--- config.mk ---
export PLATFORM = asap7
export DESIGN_NAME = clk_manager
export DESIGN_NICKNAME = d
export VERILOG_FILES = /design/src/rtl/clk_manager_pkg.sv /design/src/rtl/sync_ff.sv /design/src/rtl/clk_manager.sv
export SDC_FILE = /design/constraint.sdc
export NUM_CORES = 1
export LEC_CHECK = 0
export ABC_AREA = 1
export BUFFER_PORTS_ARGS = -buffer_cell BUFx2_ASAP7_75t_R
export CAP_MARGIN = 20
export CORE_MARGIN = 1.5
export CORE_UTILIZATION = 61
export CORNER = BC
export DETAILED_ROUTE_END_ITERATION = 12
export HOLD_SLACK_MARGIN = 8.0
export PLACE_DENSITY = 0.82
export SLEW_MARGIN = 20
export SYNTH_ARGS = -nofsm -noshare
export SYNTH_HDL_FRONTEND = slang
export SYNTH_HIERARCHICAL = 1
export SYNTH_MINIMUM_KEEP_SIZE = 0
export SYNTH_SLANG_ARGS = --single-unit
export TNS_END_PERCENT = 5
--- constraint.sdc ---
# times in ps, capacitances in fF
create_clock -name clock -period 240 [get_ports clock]
set_input_delay 48 -clock clock [delete_from_list [all_inputs] [get_ports clock]]
set_output_delay 48 -clock clock [all_outputs]
set_load 2 [all_outputs]
--- src/rtl/clk_manager_pkg.sv ---
// clk_manager_pkg: shared types and constants for the clock manager.
//   state_e      - lock-tracking FSM states
//   LOSS_COUNT_W - width of the lock-loss counter (used when
//                  CLK_MANAGER_LOSS_COUNT_EN is defined)
package clk_manager_pkg;

   localparam int unsigned LOSS_COUNT_W = 8;

   typedef enum logic [1:0] {
      ST_WAIT_LOCK = 2'd0,
      ST_STABILIZE = 2'd1,
      ST_RUN       = 2'd2,
      ST_LOST      = 2'd3
   } state_e;

endpackage

--- src/rtl/sync_ff.sv ---
// sync_ff: multi-flop synchroniser for a single asynchronous bit.
//   clk_i - destination clock
//   rst_i - synchronous active-high reset, clears every stage
//   d_i   - asynchronous input
//   q_o   - synchronised output (last stage)
module sync_ff #(
   parameter int unsigned STAGES = 2
) (
   input  logic clk_i,
   input  logic rst_i,
   input  logic d_i,
   output logic q_o
);

   logic [STAGES-1:0] sync_q;

   always_ff @(posedge clk_i) begin
      if (rst_i) sync_q <= '0;
      else       sync_q <= {sync_q[STAGES-2:0], d_i};
   end

   assign q_o = sync_q[STAGES-1];

endmodule

--- src/rtl/clk_manager.sv ---
// clk_manager: waits for a stable PLL lock, then releases downstream reset
// and generates per-channel clock-enable pulses from programmable divisors.
//   clock      - PLL output clock (sole clock)
//   reset      - synchronous active-high reset
//   pll_locked - raw asynchronous PLL lock flag
//   div        - per-channel divisor, channel i at [i*DIV_WIDTH +: DIV_WIDTH]
//   div_load   - one-cycle strobe capturing div into the shadow registers
//   ce_out     - per-channel enable, one pulse every div_i+1 RUN cycles
//   rst_out    - active-high downstream reset, low only in RUN
//   ready      - high only in RUN
//   loss_count - saturating lock-loss counter, present only when
//                CLK_MANAGER_LOSS_COUNT_EN is defined
module clk_manager
   import clk_manager_pkg::*;
#(
   parameter int unsigned CHANNELS    = 2,
   parameter int unsigned DIV_WIDTH   = 8,
   parameter int unsigned LOCK_CYCLES = 1024,
   parameter int unsigned SYNC_STAGES = 2
) (
   input  logic                          clock,
   input  logic                          reset,
   input  logic                          pll_locked,
   input  logic [CHANNELS*DIV_WIDTH-1:0] div,
   input  logic                          div_load,
   output logic [CHANNELS-1:0]           ce_out,
   output logic                          rst_out,
   output logic                          ready
`ifdef CLK_MANAGER_LOSS_COUNT_EN
   ,
   output logic [LOSS_COUNT_W-1:0]       loss_count
`endif
);

   localparam int unsigned STAB_W = $clog2(LOCK_CYCLES);
   localparam logic [STAB_W-1:0] STAB_LAST = STAB_W'(LOCK_CYCLES - 1);

   logic        locked_s;
   state_e      state_q, state_d;
   logic [STAB_W-1:0] stab_q, stab_d;
   logic        ready_q, ready_d;
   logic        rst_out_q, rst_out_d;
   logic        run_q, run_d;

   logic [CHANNELS-1:0][DIV_WIDTH-1:0] cnt_q, cnt_d;
   logic [CHANNELS-1:0][DIV_WIDTH-1:0] act_q, act_d;
   logic [CHANNELS-1:0][DIV_WIDTH-1:0] shd_q, shd_d;
   logic [CHANNELS-1:0]                ce_q, ce_d;

   // Lock flag synchroniser; the FSM only ever looks at locked_s.
   sync_ff #(
      .STAGES (SYNC_STAGES)
   ) u_sync (
      .clk_i (clock),
      .rst_i (reset),
      .d_i   (pll_locked),
      .q_o   (locked_s)
   );

   // State and stability counter registers.
   always_ff @(posedge clock) begin
      if (reset) begin
         state_q <= ST_WAIT_LOCK;
         stab_q  <= '0;
      end else begin
         state_q <= state_d;
         stab_q  <= stab_d;
      end
   end

   // Next-state logic.
   always_comb begin
      state_d = state_q;
      stab_d  = stab_q;
      case (state_q)
         ST_WAIT_LOCK: begin
            if (locked_s) begin
               state_d = ST_STABILIZE;
               stab_d  = '0;
            end
         end
         ST_STABILIZE: begin
            if (!locked_s)                state_d = ST_WAIT_LOCK;
            else if (stab_q == STAB_LAST) state_d = ST_RUN;
            else                          stab_d  = stab_q + STAB_W'(1);
         end
         ST_RUN: begin
            if (!locked_s) state_d = ST_LOST;
         end
         ST_LOST:  state_d = ST_WAIT_LOCK;
         default:  state_d = ST_WAIT_LOCK;
      endcase
   end

   // Output decode from the next state so the registered outputs track state_q.
   always_comb begin
      ready_d   = 1'b0;
      rst_out_d = 1'b1;
      if (state_d == ST_RUN) begin
         ready_d   = 1'b1;
         rst_out_d = 1'b0;
      end
   end

   always_ff @(posedge clock) begin
      if (reset) begin
         ready_q   <= 1'b0;
         rst_out_q <= 1'b1;
      end else begin
         ready_q   <= ready_d;
         rst_out_q <= rst_out_d;
      end
   end

   assign run_q = (state_q == ST_RUN);
   assign run_d = (state_d == ST_RUN);

   // Divider channels. act_q is the divisor for the current period; it picks
   // up the shadow (or a same-cycle load) only when a new period starts, so a
   // reload in RUN never cuts a period short. ce is registered by looking
   // ahead at the next count/divisor pair.
   always_comb begin
      cnt_d = cnt_q;
      act_d = act_q;
      shd_d = shd_q;
      ce_d  = '0;
      for (int unsigned i = 0; i < CHANNELS; i++) begin
         if (div_load) shd_d[i] = div[i*DIV_WIDTH +: DIV_WIDTH];
         if (!run_d || !run_q || (cnt_q[i] == act_q[i])) begin
            cnt_d[i] = '0;
            act_d[i] = shd_d[i];
         end else begin
            cnt_d[i] = cnt_q[i] + DIV_WIDTH'(1);
         end
         ce_d[i] = run_d && (cnt_d[i] == act_d[i]);
      end
   end

   always_ff @(posedge clock) begin
      if (reset) begin
         cnt_q <= '0;
         act_q <= '0;
         shd_q <= '0;
         ce_q  <= '0;
      end else begin
         cnt_q <= cnt_d;
         act_q <= act_d;
         shd_q <= shd_d;
         ce_q  <= ce_d;
      end
   end

   assign ce_out  = ce_q;
   assign rst_out = rst_out_q;
   assign ready   = ready_q;

`ifdef CLK_MANAGER_LOSS_COUNT_EN
   logic [LOSS_COUNT_W-1:0] loss_q;

   // Counts entries into LOST; saturates at all-ones.
   always_ff @(posedge clock) begin
      if (reset) begin
         loss_q <= '0;
      end else if ((state_d == ST_LOST) && (loss_q != '1)) begin
         loss_q <= loss_q + LOSS_COUNT_W'(1);
      end
   end

   assign loss_count = loss_q;
`endif

endmodule
==> results of run 1 <==
==> state kept, by name (all words and copies together) (netlist names) <==
name	flops
ready	1
cnt_q	16
rst_out	1
shd_q	16
u_sync/sync_q	2
stab_q	10
act_q	16
state_q	2
ce_out	2
==> critical path, delay by kind of cell (launching register included) <==
kind / cells / cell delay [ps]
DFF: 1 / 52
and+or+nand+nor: 8 / 98
buffers and inverters: 1 / 29
AOI/OAI and AO/OA: 1 / 21
xor gates and xnor gates: 1 / 25
==> cells in the mapped netlist (all sizes together) <==
cell / n / share of area (%)
NOR2: 84 / 15
NAND2: 69 / 12
DFFHQN: 66 / 34
INV: 36 / 3.1
OA21: 25 / 4.5
XOR2: 20 / 5.7
OAI21: 19 / 3.9
AND3: 17 / 2.6
XNOR2: 17 / 5.0
BUF: 15 / 2.9
NAND3: 13 / 3.9
AND2: 12 / 1.9
AOI21: 10 / 2.1
AO21: 8 / 1.2
NOR3: 4 / 1.4
OA211: 2 / 0.41
OR2: 1 / 0.21
OR3: 1 / 0.16
==> final timing paths <==
check                        start               end  slack, ps  cells past startpoint
setup reg to reg          cnt_q[8]         ce_out[1]         11                     11
hold / removal          pll_locked  u_sync/sync_q[0]         22                      4
setup / recovery          cnt_q[8]         ce_out[1]         11                     11
hold reg to reg   u_sync/sync_q[0]  u_sync/sync_q[1]         39                      1
==> where the power goes <==
part           total, mW  internal [mW]  switching (mW)  leakage [nW]
clock network      0.273          0.128           0.145          1.07
logic              0.116         0.0548          0.0612          27.5
registers          0.434          0.424         0.00977          10.7
==> layer usage <==
metal	up-vias	routed length (um)
M1	1372	-
M2	1714	304
M3	83	413
M4	28	48
M5	0	27
M6	0	0
M7	-	0
==> cell type report <==
cell class | instances | area share [%]
timing repair buffer | 44 | 5.85
sequential | 66 | 31.1
multi-input combinational | 302 | 54.6
clock inverter | 1 | 0.118
inverter | 36 | 2.83
clock buffer | 13 | 2.19
tap | 70 | 3.30
==> cells by family (layout without fill, tap and decap cells) <==
kind of cell | after synthesis | after routing | synth area share [%]
and+or+nand+nor | 201 | 201 | 36.9
DFF | 66 | 66 | 34.1
AOI/OAI and AO/OA | 64 | 64 | 12.2
buffers and inverters | 51 | 94 | 5.98
xor gates and xnor gates | 37 | 37 | 10.8
==> stage by stage <==
step                      utilization, %  cell area (um2)  hold slack, ps  power (mW)  instances
after floorplan                        -             56.4            35.8       0.548        419
after global placement              66.8             60.3            36.8       0.565        517
after detailed placement            66.8             60.3            38.3       0.566        517
after CTS                           68.4             61.8            9.14       0.826        531
after global routing                68.5             61.8            19.5       0.846        532
final                               68.5             61.8            22.3       0.823        532
==> flow_summary.toml, run 1 <==
[finish]
most-common-layout-cells = "NOR2x1, DFFHQNx1, NAND2x1, BUFx2, INVx1"
layout.area.seq_um2 = 19.2
drive_above_1_share_pct = 35.1
fillers = 457
multiInputGateArea_um2 = 33.8
nets = 479
diodes = 0
syn_to_final_growth_pct = 9.70
mostFrequentLayoutCell = "NOR2x1"

[yosys]
yosysUniqueCellTypes = 29
syn-instance-count = 419
yosysWarnings = 33
yosysSeqAreaShare_pct = 34.1
syn_area_per_cell_um2 = 0.135
synth_fp_nets = 439
yosys_register_bits = 66
syn-cell-area_um2 = 56.4

[global_routing]
use_m2_pct = 14.0
grt-ovfl-total = 0
grt_util_m3_pct = 13.6
top_usage_layer = "M2"
grt_pass1_vias = 3226
use_m4_pct = 1.84
grt_pass1_wl_mm = 1.41
grt_max_degree = 24
track_usage_pct = 6.61

[power]
peakVddDrop_mv = 4.22
power_leakage_nw = 39.4
p_per_area_nw_per_um2 = 13300

[die]
initial_utilization_pct = 62.4
die_x_um = 12.6
rows = 35
die_h_um = 12.6
dieArea_um2 = 159
ios = 24
core_um2 = 90.3

[placement]
port_buffers = 23
routabilityCongestion = 0.515
hpwl_um = 627
place_ws_ps = 11.2

[clock_network]
cts_resized = 0
cts_made_buffers = 9
max-clock-path-buffers = 2
cts_max_level = 3
cts_hold_buf = 0
clock_latency_ps = 46
root_buffer = "BUFx2"
cts_tree = "built"
post-cts-setup-buffer-count = 0
cts.sinks = 66
clk_pin_slew_ps = 23

[worst_setup_path]
worstPathCellList = "XNOR2x1, NAND2x1, NOR2x1, AOI21x1, BUFx3, AND3x1, NOR2x1, NAND2x1, NOR2x1, NAND2x2, NOR2x2"
crit_top_cell = "NOR2x1"
critPathMaxStageDelay_ps = 52
critPathRequiredTime_ps = 285
arrival_ps = 274
start_kind = "flop"
end_kind = "flop"
criticalPathCategory = "reg2reg"
crit_path_max_fanout = 9
crit_path_top_delay_cell = "DFFHQNx1"

[sta]
maxSlewViolCount = 0
setup_slack_ps = 11.0
period_minus_slack_ps = 229
max_freq_mhz = 4370
tightest_slew_ps = 63.3
rsz0062_at_grt = "no"
fin_crit_sh_pct = 95.4
hold_violations = 0
fin_setup_tns_ps = 0
slew_headroom_pct = 80.2
setup_viol = 0
skew_ps = 3.50

[routing]
drtPass1Iterations = 3
routed_wl_um = 793
via_per_inst = 6.01
vias = 3197
antenna_left = 0
avgRoutedWirePerCell_um = 1.49
drt-initial-drc-count = 40
drc_errors = 0

[run]
maxCapViolCount = 0

[outcome]
outcome = "finished, final reports clean"

[worst_hold_path]
hold_class = "in2reg"
Note: power is estimated with default switching activity, not from simulation.
==> inputs of run 2 (changes only) <==
SYNTH_HIERARCHICAL = default   (was 1)
SYNTH_MINIMUM_KEEP_SIZE = default   (was 0)
==> flow_summary.toml, run 2 <==
[outcome]
outcome = "finished, final reports clean"

[routing]
vias = 3392
routed_wl_um = 857
drtPass1Iterations = 3
via_per_inst = 6.24
drt-initial-drc-count = 49
avgRoutedWirePerCell_um = 1.58
drc_errors = 0
antenna_left = 0

[clock_network]
cts_resized = 0
cts_made_buffers = 9
cts_tree = "built"
clock_latency_ps = 47
cts.sinks = 66
root_buffer = "BUFx2"
max-clock-path-buffers = 2
cts_max_level = 3
clk_pin_slew_ps = 27

[die]
die_x_um = 12.6
initial_utilization_pct = 62.2
ios = 24
dieArea_um2 = 159
core_um2 = 90.3
rows = 35
die_h_um = 12.6

[placement]
port_buffers = 23
hpwl_um = 675
placed_cells = 527
routabilityCongestion = 0.546
placed_area_um2 = 60.3

[power]
p_per_area_nw_per_um2 = 13000
power_leakage_nw = 39.3
p_total_mw = 0.798
peakVddDrop_mv = 3.49

[sta]
fin_crit_sh_pct = 94.6
rsz0062_at_grt = "no"
hold_violations = 0
maxSlewViolCount = 0
max_freq_mhz = 4410
tightest_slew_ps = 84.0
fin_setup_tns_ps = 0
skew_ps = 4.70
setup_viol = 0
period_minus_slack_ps = 227
slew_headroom_pct = 73.7
whs_ps = 11.5

[worst_setup_path]
criticalPathCategory = "reg2reg"
critPathMaxStageDelay_ps = 59
r2r_setup_slack_ps = 13
crit_path_max_fanout = 10
critPathRequiredTime_ps = 278
end_kind = "flop"
crit_path_top_delay_cell = "DFFHQNx1"
start_kind = "flop"
worstPathCellList = "XNOR2x2, NAND2x1, NOR2x1, AOI21x1, NAND2x1, AOI21x1, NOR2x1, NOR2x1, NAND2x1, NOR3x1"
arrival_ps = 265

[finish]
diodes = 0
reg.largest.list = "act_q: 16 flops, cnt_q: 16 flops, shd_q: 16 flops"
drive_above_1_share_pct = 31.4
fillers = 473
fin_cells = 544
nets = 489
mostFrequentLayoutCell = "NOR2x1"
final_area_um2 = 61.6
most-common-layout-cells = "NOR2x1, NAND2x1, DFFHQNx1, BUFx2, INVx1"
syn_to_final_growth_pct = 9.63

[global_routing]
grt_pass1_wl_mm = 1.45
grt_pass1_vias = 3262
track_usage_pct = 6.90
grt_max_degree = 28
grt-ovfl-total = 0

[yosys]
synth_most_common_cell = "NOR2x1"
syn-cell-area_um2 = 56.2
synth_compound_area_share_pct = 11.0
synth_xor_area_share_pct = 13.5
synthAdderAreaFrac_pct = 0
syn-instance-count = 431
yosysTopAreaCellShare_pct = 34.3
yosys.area.top_type = "DFFHQNx1"
yosysWarnings = 1
syn_area_per_cell_um2 = 0.130
yosysUniqueCellTypes = 30
ys_dominant_reg_cell = "DFFHQNx1"
async_reset_ff_share_pct = 0
yosys_register_bits = 66
synthSimpleGateAreaFrac_pct = 36.2
ys_top_cells_by_area = "DFFHQNx1, NOR2x1, NAND2x1"
ys_top_cells_by_count = "NOR2x1, NAND2x1, DFFHQNx1"
yosysSeqAreaShare_pct = 34.3
synth_fp_nets = 451
synth_comb_area_leader = "simple AND/OR/NAND/NOR gates"

[run]
maxCapViolCount = 0

[worst_hold_path]
hold_class = "in2reg"
==> run 2: cell count changes after synthesis, sizes merged, moves of 6 or more <==
| cell | previous run | this run |
|---|---|---|
| AND2 | 12 | 21 |
| XOR2 | 20 | 27 |
| OA21 | 25 | 15 |
| OAI21 | 19 | 12 |
| NAND2 | 69 | 79 |
| AOI21 | 10 | 18 |
| NOR2 | 84 | 78 |
==> run 2: layout make-up <==
class | count | area, um2 | share of cell area (%)
Multi-Input combinational cell | 318 | 34.1 | 55.4
Clock buffer | 10 | 0.773 | 1.25
Clock inverter | 6 | 0.496 | 0.805
Tap cell | 70 | 2.04 | 3.31
Sequential cell | 66 | 19.2 | 31.2
Timing Repair Buffer | 42 | 3.50 | 5.68
Inverter | 32 | 1.41 | 2.30
==> run 2: worst paths after layout <==
path	start	to	depth (start not counted)
worst max-delay path	cnt_q[8]	ce_out[1]	10
worst min-delay path	reset	shd_q[9]	2
worst max register to register	cnt_q[8]	ce_out[1]	10
worst min register to register	u_sync.sync_q[0]	u_sync.sync_q[1]	1
==> run 2: per-layer routing <==
layer	share of wire (%)	up-vias	track usage, %	wire, um
M2	42	1841	15.8	363
M3	47	118	13.4	405
M5	1.9	0	2.05	16
M6	0	0	0	0
M7	0	-	0	0
M4	8.2	16	2.48	70
M1	-	1417	-	-
==> run 2: kinds of logic (layout without fill, tap and decap cells) <==
logic type,after synthesis,after routing
compound gates,55,55
buf+inv,47,90
simple gates,216,216
xor+xnor,47,47
flops,66,66
==> run 2: worst max-delay path: cells and delay by family (launching register included) <==
kind / cells / cell delay (ps)
AOI/OAI and AO/OA: 2 / 49
xor gates and xnor gates: 1 / 30
DFF: 1 / 59
and+or+nand+nor: 7 / 78
==> run 2: per-stage QoR <==
stage | worst slack, ps | util (%)
detailed placement | 12.4 | 66.7
CTS | 12.8 | 68.1
global route | 3.44 | 68.2
global placement | 14.6 | 66.7
finish | 13.0 | 68.2
floorplan | 15.3 | -
==> run 2: power breakdown <==
group          internal, mW  switching, mW  leakage [nW]
logic                0.0593         0.0620          27.8
registers             0.424         0.0106          10.7
clock network        0.0762          0.166         0.837
==> run 2: repair_timing <==
action / CTS / global route
hold buffers: 0 / 1
setup buffers: 0 / 0
endpoints found under the hold margin: 0 / 1
==> inputs of run 3 (changes only) <==
ABC_AREA = default   (was 1)
CORE_UTILIZATION = 60   (was 61)
PLACE_DENSITY = 0.81   (was 0.82)
==> flow_summary.toml, run 3 <==
[worst_setup_path]
start_kind = "flop"
arrival_ps = 264
r2r-end = "ce_out[0]"
r2r_setup_slack_ps = 13
crit_path_max_fanout = 6
r2r_start = "cnt_q[1]"
critPathRequiredTime_ps = 277
reg2regPathDepth = 6
end_kind = "flop"
criticalPathCategory = "reg2reg"

[routing]
routed_wl_um = 742
drtPass1Iterations = 2
drt-initial-drc-count = 54
antenna_left = 0
vias = 2975
drc_errors = 0
via_per_inst = 6.79
avgRoutedWirePerCell_um = 1.69

[sta]
rsz0062_at_grt = "no"
fin_crit_sh_pct = 94.5
tightest_slew_ps = 69.4
max_freq_mhz = 4410
skew_ps = 3.58
period_minus_slack_ps = 227
setup_viol = 0
hold_violations = 0
fin_setup_tns_ps = 0
maxSlewViolCount = 0
whs_ps = 12.7
slew_headroom_pct = 78.3

[power]
p_total_mw = 0.752
p_per_area_nw_per_um2 = 14400
power_leakage_nw = 33.4
peakVddDrop_mv = 5.04

[die]
die_x_um = 11.9
dieArea_um2 = 142
initial_utilization_pct = 62.3
ios = 24
die_h_um = 11.9
core_um2 = 76.5
rows = 32

[yosys]
synth_xor_area_share_pct = 12.9
yosysUniqueCellTypes = 34
ys_top_cells_by_area = "DFFHQNx1, XOR2x2, OA21x2"
syn_area_per_cell_um2 = 0.142
synth_compound_area_share_pct = 16.2
synth_most_common_cell = "DFFHQNx1"
yosysSeqAreaShare_pct = 40.4
synthSimpleGateAreaFrac_pct = 25.5
yosysTopAreaCellShare_pct = 40.4
yosysWarnings = 1
synth_comb_area_leader = "simple AND/OR/NAND/NOR gates"
yosys.area.top_type = "DFFHQNx1"
ys_top_cells_by_count = "DFFHQNx1, NAND2x1, AND3x1, OA21x2, XOR2x2"
ys_dominant_reg_cell = "DFFHQNx1"
yosys_register_bits = 66
synthAdderAreaFrac_pct = 0
async_reset_ff_share_pct = 0
syn-cell-area_um2 = 47.7
synth_fp_nets = 356
syn-instance-count = 336

[global_routing]
track_usage_pct = 6.84
grt_pass1_wl_mm = 1.24
grt_max_degree = 28
grt_pass1_vias = 2777
grt-ovfl-total = 0

[finish]
diodes = 0
nets = 390
fin_cells = 438
reg.largest.list = "act_q: 16 flops, cnt_q: 16 flops, shd_q: 16 flops"
mostFrequentLayoutCell = "DFFHQNx1"
most-common-layout-cells = "DFFHQNx1, BUFx2, NAND2x1"
syn_to_final_growth_pct = 9.76
final_area_um2 = 52.3
drive_above_1_share_pct = 41.7

[outcome]
outcome = "finished, final reports clean"

[placement]
placed_cells = 423
port_buffers = 23
placed_area_um2 = 51.1
routabilityCongestion = 0.528
hpwl_um = 553

[clock_network]
cts_max_level = 3
post-cts-setup-buffer-count = 0
max-clock-path-buffers = 2
cts_tree = "built"
cts_resized = 0
cts.sinks = 66
cts_hold_buf = 0
clock_latency_ps = 45
cts_made_buffers = 9
clk_pin_slew_ps = 24
root_buffer = "BUFx2"

[worst_hold_path]
hold_class = "in2reg"
hp-start = "pll_locked"
hold_depth = 2
hold_end = "u_sync.sync_q[0]"

[run]
maxCapViolCount = 0
## run 3: cell types whose count changed in the layout (fill, tap and decap cells not counted), moves of 9 or more
| cell | before | now |
|---|---|---|
| AND3x1 | 14 | 25 |
| NAND2x1 | 76 | 29 |
| OA21x2 | 15 | 25 |
| XNOR2x2 | 19 | 10 |
| AOI21x1 | 18 | 4 |
| NAND3x1 | 10 | 1 |
| OA211x2 | 2 | 11 |
| INVx1 | 31 | 22 |
| NOR2x1 | 77 | 22 |
## run 3: report_power, final
part	switching, mW	leakage, nW	internal, mW
Sequential	0.00799	10.7	0.424
Clock	0.145	0.750	0.0845
Combinational	0.0432	21.9	0.0475
## run 3: worst max path at each step
stage / from / end / slack (ps) / cells past startpoint
2_1_floorplan: cnt_q[1] / ce_out[0] / 19 / 6
3_3_place_gp: cnt_q[1] / ce_out[0] / 16 / 6
3_5_place_dp: cnt_q[1] / ce_out[0] / 14 / 6
4_1_cts: cnt_q[1] / ce_out[0] / 15 / 6
5_1_grt: cnt_q[1] / ce_out[0] / 9 / 6
6_report: cnt_q[1] / ce_out[0] / 13 / 6
## run 3: per-layer routing
| layer | global-route usage [%] | routed length (um) | part of all wire, % |
|---|---|---|---|
| M6 | 0 | 0 | 0 |
| M3 | 13.2 | 353 | 48 |
| M7 | 0 | 0 | 0 |
| M5 | 2.22 | 18 | 2.4 |
| M4 | 2.76 | 60 | 8.1 |
| M2 | 15.3 | 310 | 42 |
## run 3: metrics by stage
stage | setup slack [ps] | util (%)
2_1_floorplan | 19.0 | -
3_3_place_gp | 15.5 | 66.8
3_5_place_dp | 13.5 | 66.8
4_1_cts | 14.9 | 68.4
5_1_grt | 9.25 | 68.4
6_report | 13.2 | 68.4
## run 3: final cells by class
type,count,area (um2)
fillers,398,24.2
repair buffers,39,3.08
inverters,22,0.962
flip-flops and latches,66,19.2
well taps,64,1.87
clock inverters,2,0.146
multi-input cells,232,26.0
clock buffers,13,1.04
## run 3: kinds of logic after synthesis
family          Yosys count
buf+inv                  38
compound gates           65
simple gates            129
flops                    66
xor+xnor                 38
## run 3: critical path: stages, from the launching register on
cell	delay, ps
DFFHQNx1	54
OR5x1	43
OR3x1	28
XOR2x2	29
XNOR2x1	16
OA221x2	17
AND5x2	28
